[src/rtl/sp1_ram_dp.sv]
// sp1_ram_dp: simple-dual-port synchronous RAM with per-byte write enables,
// selectable read-during-write result and a post-reset clear engine.
//
// state   | meaning
// --------+--------------------------------------------------------------
// ST_CLEAR| clear engine zeroes mem[clr_ptr] each cycle; ports ignored
// ST_READY| normal operation; write and read ports active
module sp1_ram_dp #(
    parameter int AW         = 6,
    parameter int DW         = 32,
    parameter int RDW_MODE   = 0,
    parameter int CLR_ON_RST = 1
) (
    input  logic            clk,
    input  logic            rst,
    output logic            busy,
    input  logic            wcs,
    input  logic [DW/8-1:0] wbe,
    input  logic [AW-1:0]   wadr,
    input  logic [DW-1:0]   wdin,
    input  logic            rcs,
    input  logic [AW-1:0]   radr,
    output logic [DW-1:0]   rdout,
    output logic            rvalid
);

    localparam int NB    = DW / 8;
    localparam int DEPTH = 1 << AW;

    typedef enum logic {
        ST_CLEAR,
        ST_READY
    } state_t;

    state_t          state;
    state_t          state_nxt;
    logic [AW-1:0]   clr_ptr;
    logic            clr_last;
    logic            wr_en;
    logic            rd_en;
    logic            rdw_hit;
    logic [DW-1:0]   rd_word;
    logic [DW-1:0]   rd_merged;
    logic [DW-1:0]   mem [DEPTH];

    assign busy     = (state == ST_CLEAR);
    assign clr_last = (clr_ptr == AW'(DEPTH - 1));

    // A write at the reset edge is dropped even in READY, where busy is low.
    // An X on wcs makes wr_en X, which the if() below treats as false.
    assign wr_en   = wcs && !busy && !rst;
    assign rd_en   = rcs && !busy;
    assign rdw_hit = wr_en && (wadr == radr);
    assign rd_word = mem[radr];

    // State register; reset always restarts the clear sequence from zero.
    always_ff @(posedge clk) begin
        if (rst) begin
            if (CLR_ON_RST != 0) state <= ST_CLEAR;
            else                 state <= ST_READY;
        end else begin
            state <= state_nxt;
        end
    end

    // Next state: leave CLEAR on the edge that writes the last word.
    always_comb begin
        state_nxt = state;
        case (state)
            ST_CLEAR: if (clr_last) state_nxt = ST_READY;
            ST_READY: state_nxt = ST_READY;
            default:  state_nxt = ST_READY;
        endcase
    end

    // Clear pointer advances once per clear write.
    always_ff @(posedge clk) begin
        if (rst)       clr_ptr <= '0;
        else if (busy) clr_ptr <= clr_ptr + 1'b1;
    end

    // Memory array: clear engine has priority, otherwise byte-lane writes.
    always_ff @(posedge clk) begin
        if (busy && !rst) begin
            mem[clr_ptr] <= '0;
        end else if (wr_en) begin
            for (int i = 0; i < NB; i++) begin
                if (wbe[i]) mem[wadr][8*i +: 8] <= wdin[8*i +: 8];
            end
        end
    end

    // Write-first view of the addressed word for same-address collisions.
    always_comb begin
        rd_merged = rd_word;
        for (int i = 0; i < NB; i++) begin
            if (rdw_hit && wbe[i]) rd_merged[8*i +: 8] = wdin[8*i +: 8];
        end
    end

    // Registered read port; rdout holds between reads, rvalid pulses.
    always_ff @(posedge clk) begin
        if (rst) begin
            rdout  <= '0;
            rvalid <= 1'b0;
        end else if (rd_en) begin
            rdout  <= (RDW_MODE != 0) ? rd_merged : rd_word;
            rvalid <= 1'b1;
        end else begin
            rvalid <= 1'b0;
        end
    end

endmodule

[config.mk]
export PLATFORM = ihp-sg13g2
export DESIGN_NAME = sp1_ram_dp
export DESIGN_NICKNAME = d
export VERILOG_FILES = /design/src/rtl/sp1_ram_dp.sv
export SDC_FILE = /design/constraint.sdc
export NUM_CORES = 2
export LEC_CHECK = 0
export BUFFER_PORTS_ARGS = -buffer_cell sg13g2_buf_4
export CAP_MARGIN = 20
export CORE_MARGIN = 22
export CORE_UTILIZATION = 46
export DETAILED_ROUTE_END_ITERATION = 8
export PLACE_DENSITY = 0.71
export SLEW_MARGIN = 20
export SYNTH_ARGS = -nofsm -noshare
export SYNTH_HDL_FRONTEND = slang
export SYNTH_SLANG_ARGS = --single-unit
[constraint.sdc]
create_clock -name clk -period 2.4 [get_ports clk]
set_input_delay 0.36 -clock clk [delete_from_list [all_inputs] [get_ports clk]]
set_output_delay 0.36 -clock clk [all_outputs]
set_load 0.01 [all_outputs]
==> Word level (Yosys, flattened, before mapping) <==
Memories as Yosys holds them, arrays and structs flattened. A register that Yosys moved wholly into a read port is not among the register bits.
Cells that the tools add are included.
{ "totals": {"ff_bits": 8, "latchBits": 0, "ramBits": 2048, "mem_bits_ro": 0, "input_bits": 52, "out_inout_bits": 34, "n_memories": 1} }
{ "classes": {"addsub": 1, "multipliers": 0, "n_div": 0, "order_cmp": 0, "eq_ne": 1, "shift": 0, "muxes": 24, "bitwise_logic": 1, "n_reduce_logical": 6} }
{ "memory_table": {"columns": ["name", "words", "word_bits", "rd", "rd_ports_with_merged_regs", "write_ports", "line", "source"], "rows": [
  ["mem", 64, 32, 1, 1, 1, "44", "logic [DW-1:0] mem [DEPTH];"]
]} }
{ "op_table": {"columns": ["operator", "n"], "rows": [
  ["$mux W32", 1],
  ["$reduce_or A32 Y1", 1],
  ["$mux W1", 20],
  ["$add A6 B1 Y6 const B", 1],
  ["$eq A6 B6 Y1 const B", 1],
  ["$mux W6", 1],
  ["$logic_and A1 B1 Y1", 4],
  ["$mux W4", 1],
  ["$pmux W1 S2", 1],
  ["$logic_not A1 Y1", 1],
  ["$not A1 Y1", 1]
]} }

==> Depth between registers and ports, before layout <==
{ "depth": {"depth_word": 7, "mapped_depth": 13, "ltp_nobuf": 6} }

==> Worst setup path after synthesis <==
OpenSTA, ideal clock, no wires.
{ "synth_path": {"path_kind": "input port to flip-flop", "from": "input port wcs", "to": "memory mem[62][7]", "setup_time_ps": 122, "t_arrival_ps": 1515, "setup_slack_ps": 763, "cell_stages": 12, "n_path_buf": 6, "path_cell_list": "buf_8 > nand2_2 > nor3_2 > buf_8 > mux2_2 > buf_8 > buf_16 > or2_1 > buf_8 > nor2_2 > buf_8 > mux2_1"} }
{ "synth_between": {"elab_chain_len": 7, "word_cells_on_any_way": 18, "classes_between": "15 x mux; 3 x reduce/logical"} }
{ "synth_lines": {"columns": ["item", "line", "source"], "rows": [
  ["from (decl)", "17", "input logic wcs,"],
  ["$logic_and A1 B1 Y1 (*) (2 in a row)", "51", "assign wr_en = wcs && !busy && !rst;"],
  ["$mux W1", "86", "end else if (wr_en) begin"],
  ["$mux W1", "84", "if (busy && !rst) begin"],
  ["$mux W1 (implied by the code)", "88", "if (wbe[i]) mem[wadr][8*i +: 8] <= wdin[8*i +: 8];"],
  ["$reduce_or A32 Y1 (no source line)", null, null],
  ["$mux W32 (no source line), or another cell as far along", null, null],
  ["to (decl)", "44", null]
]} }
Every way passes the cells marked *; elsewhere a longest branch is shown, timed or not.

==> Worst setup path after layout <==
{ "layout_path": {"from": "register state", "to": "memory mem[16][21]"} }
{ "layout_between": {"elab_chain_len": 7, "word_cells_on_any_way": 22, "classes_between": "17 x mux; 1 x bitwise; 4 x reduce/logical"} }
{ "layout_lines": {"columns": ["item", "line", "source"], "rows": [
  ["from (decl)", "35", "state_t state;"],
  ["from (signal assigned)", "62", "state <= state_nxt;"],
  ["$logic_and A1 B1 Y1 (2 in a row)", "51", null],
  ["$mux W1", "86", null],
  ["$mux W1", "84", null],
  ["$mux W1 (implied by the code)", "88", null],
  ["$reduce_or A32 Y1 (no source line)", null, null],
  ["$mux W32 (no source line), or another cell as far along", null, null]
]} }
Parallel ways exist; a longest one is shown, timed or not.

==> flow_summary.json <==
{
  "hold_violations": 0,
  "first_pass_iters": 5,
  "fmax_ghz": 0.4412,
  "wire_per_inst_um": 42.17,
  "critPathLaunchType": "flip-flop",
  "cts_max_level": 6,
  "cp_max_fo": 8,
  "cts_made_buffers": 342,
  "n_fill_cell": 19787,
  "synth.distinct_cells": 38,
  "drv_cap": 0,
  "power_mw": 82.44,
  "worst_slew_pin_slew_ns": 0.8263,
  "synth_top_area_share": 0.5543,
  "routed.top_layer": "Metal5",
  "drcViolationCount": 0,
  "ys_ff_latch": 2088,
  "hp-class": "in -> reg",
  "syn_avg_cell_area_um2": 28.53,
  "fp.coreArea_um2": 399700,
  "rows": 167,
  "p_per_area_nw_per_um2": 388.5,
  "drt.antenna.violating_nets": 0,
  "crit_type": "reg -> reg",
  "routed_wl_mm": 383.5,
  "grt_pass1_vias": 62698,
  "n_antenna_cell": 0,
  "synth_top_cell_by_area": "dfrbpq_1",
  "final_cell_mix": "mux2_1 (2,160), dfrbpq_1 (2,088), tiehi (2,088)",
  "num_vias": 58025,
  "fin_skew_ns": 0.01636,
  "utilization": 0.5310,
  "metal2Wirelength_mm": 196.8,
  "cp.arrival_ns": 2.60,
  "cts_sinks": 2088,
  "cts_tree": "done",
  "violations": "max-fanout violations",
  "hpwl_mm": 286.0,
  "rsz0062_at_grt": "false",
  "cts_root_buf": "buf_16",
  "grt_max_degree": 17,
  "antenna_found_initial": 4,
  "outcome": "finished with violations",
  "die_w_um": 677.4,
  "period_minus_slack_ns": 2.267,
  "postCtsSetupBuffers": 0,
  "ff_latch_area_um2": 102300,
  "finalSetupViolations": 0,
  "taps": 0,
  "ir_drop_mv": 8.141,
  "yosys_warnings": 1,
  "fin_nets": 9134,
  "drive_gt1_frac": 0.1128,
  "drt_iter0_drc": 3137,
  "synthCells": 6468,
  "grt_pass1_wl_mm": 547.1,
  "fp.dieH_um": 677.4,
  "drv_fanout": 1,
  "start_util": 0.4617,
  "yosysSeqAreaShare": 0.5543,
  "synth.top_cells.by_area": "dfrbpq_1 (55%), mux2_1 (21%), mux4_1 (12%)",
  "dieArea_um2": 458800,
  "via_per_inst": 6.380,
  "final_common_cell": "mux2_1",
  "setup_tns_ns": 0,
  "route.metal4.wl_mm": 13.00,
  "metal3_wirelength_mm": 173.5,
  "cts_max_path_buffers": 4,
  "multi_input_area_um2": 68680,
  "place.gp.congestion": 0.4998,
  "ioPinCount": 86,
  "synthToLayoutAreaGrowth_pct": 15.00,
  "clk_transition_reported_paths_ns": 0.03,
  "max_slew_margin": 0.6705,
  "crit_path_end_kind": "flip-flop",
  "post-route-period-util": 0.9445,
  "port_buffers": 85,
  "worstSkewPairLatency_ns": 0.46,
  "required_ns": 2.73,
  "grt_use_total": 0.1046,
  "syn_area_um2": 184500,
  "drv_slew": 0,
  "p_leak_nw": 13290,
  "grt_overflow": 0
}
-- state kept, by name, indices dropped and copies added (netlist names) --
name	flops
mem	2048
rvalid	1
rdout	32
state	1
clr_ptr	6
-- power breakdown --
group / total [mW] / internal [mW] / switching, mW
Clock: 32.6 / 21.6 / 11.0
Combinational: 2.61 / 1.32 / 1.29
Sequential: 47.2 / 47.2 / 0.0145
Total: 82.4 / 70.2 / 12.3
-- synth_stat cells, drive strengths merged --
master  number
mux2      2161
dfrbpq    2088
buf        823
mux4       568
nand2      230
nor2       143
and2        62
nor3        58
a22oi       57
a21oi       39
nand4       33
nor4        32
or2         31
o21ai       29
nand3       25
nand2b      23
inv         17
nor2b       17
a221oi      15
a21o         4
or3          4
xnor2        3
nand3b       2
xor2         2
or4          1
tiehi        1
-- area by class of cell --
| class | instances | area share |
|---|---|---|
| multi-input cells | 3539 | 0.3237 |
| flip-flops and latches | 2088 | 0.4820 |
| repair buffers | 1006 | 0.04615 |
| tie cells | 2088 | 0.07141 |
| clock buffers | 357 | 0.07631 |
| inverters | 17 | 0.0004446 |
-- layer usage --
layer   vias to the layer above  GRT usage
Metal5                        -          0
Metal4                       34   0.006539
Metal3                     1100     0.1732
Metal2                    27917     0.2454
Metal1                    28974          -
-- logic make-up (layout without fill, tap and decap cells) --
logic type,Yosys count,in the layout,synth area share
mux,2729,2729,0.3298
flops,2088,2088,0.5543
buf+inv,840,1380,0.07346
simple gates,661,661,0.03382
compound gates,144,144,0.008150
xor+xnor,5,5,0.0003933
other cells,1,2088,0.00003933
-- what timing repair did --
item | 4_1_cts | 5_1_grt
resized for setup | 0 | 9
endpoints found under the setup margin | 0 | 174
hold buffers | 0 | 0
-- stage by stage --
step,worst slack (ns),hold slack (ns),cell area [um2],cells
after global routing,0.001168,0.08053,212200,9095
after CTS,0.05286,0.05847,212200,9095
after detailed placement,-0.1320,0.3092,196000,8738
final,0.1333,0.2047,212200,9095
after floorplan,0.7635,0.2985,199700,8555
after global placement,-0.1219,0.3077,196000,8737
-- critical path: stages, from the launching register on --
cell      delay, ns
dfrbpq_1       0.25
nand2_2        0.08
nor3_2         0.11
buf_8          0.13
buf_1          0.16
buf_1          0.19
buf_1          0.17
a21oi_1        0.17
buf_1          0.28
nor2_2         0.36
mux2_1         0.24
-- worst paths after layout --
check | start | slack [ns] | to | cells past startpoint
min reg2reg | mem[1][26] | 0.31 | mem[1][26] | 1
min | radr[4] | 0.20 | rdout[31] | 3
max | state | 0.13 | mem[16][21] | 10
max reg2reg | state | 0.13 | mem[16][21] | 10
No activity file was read; power rests on OpenSTA's default activity.
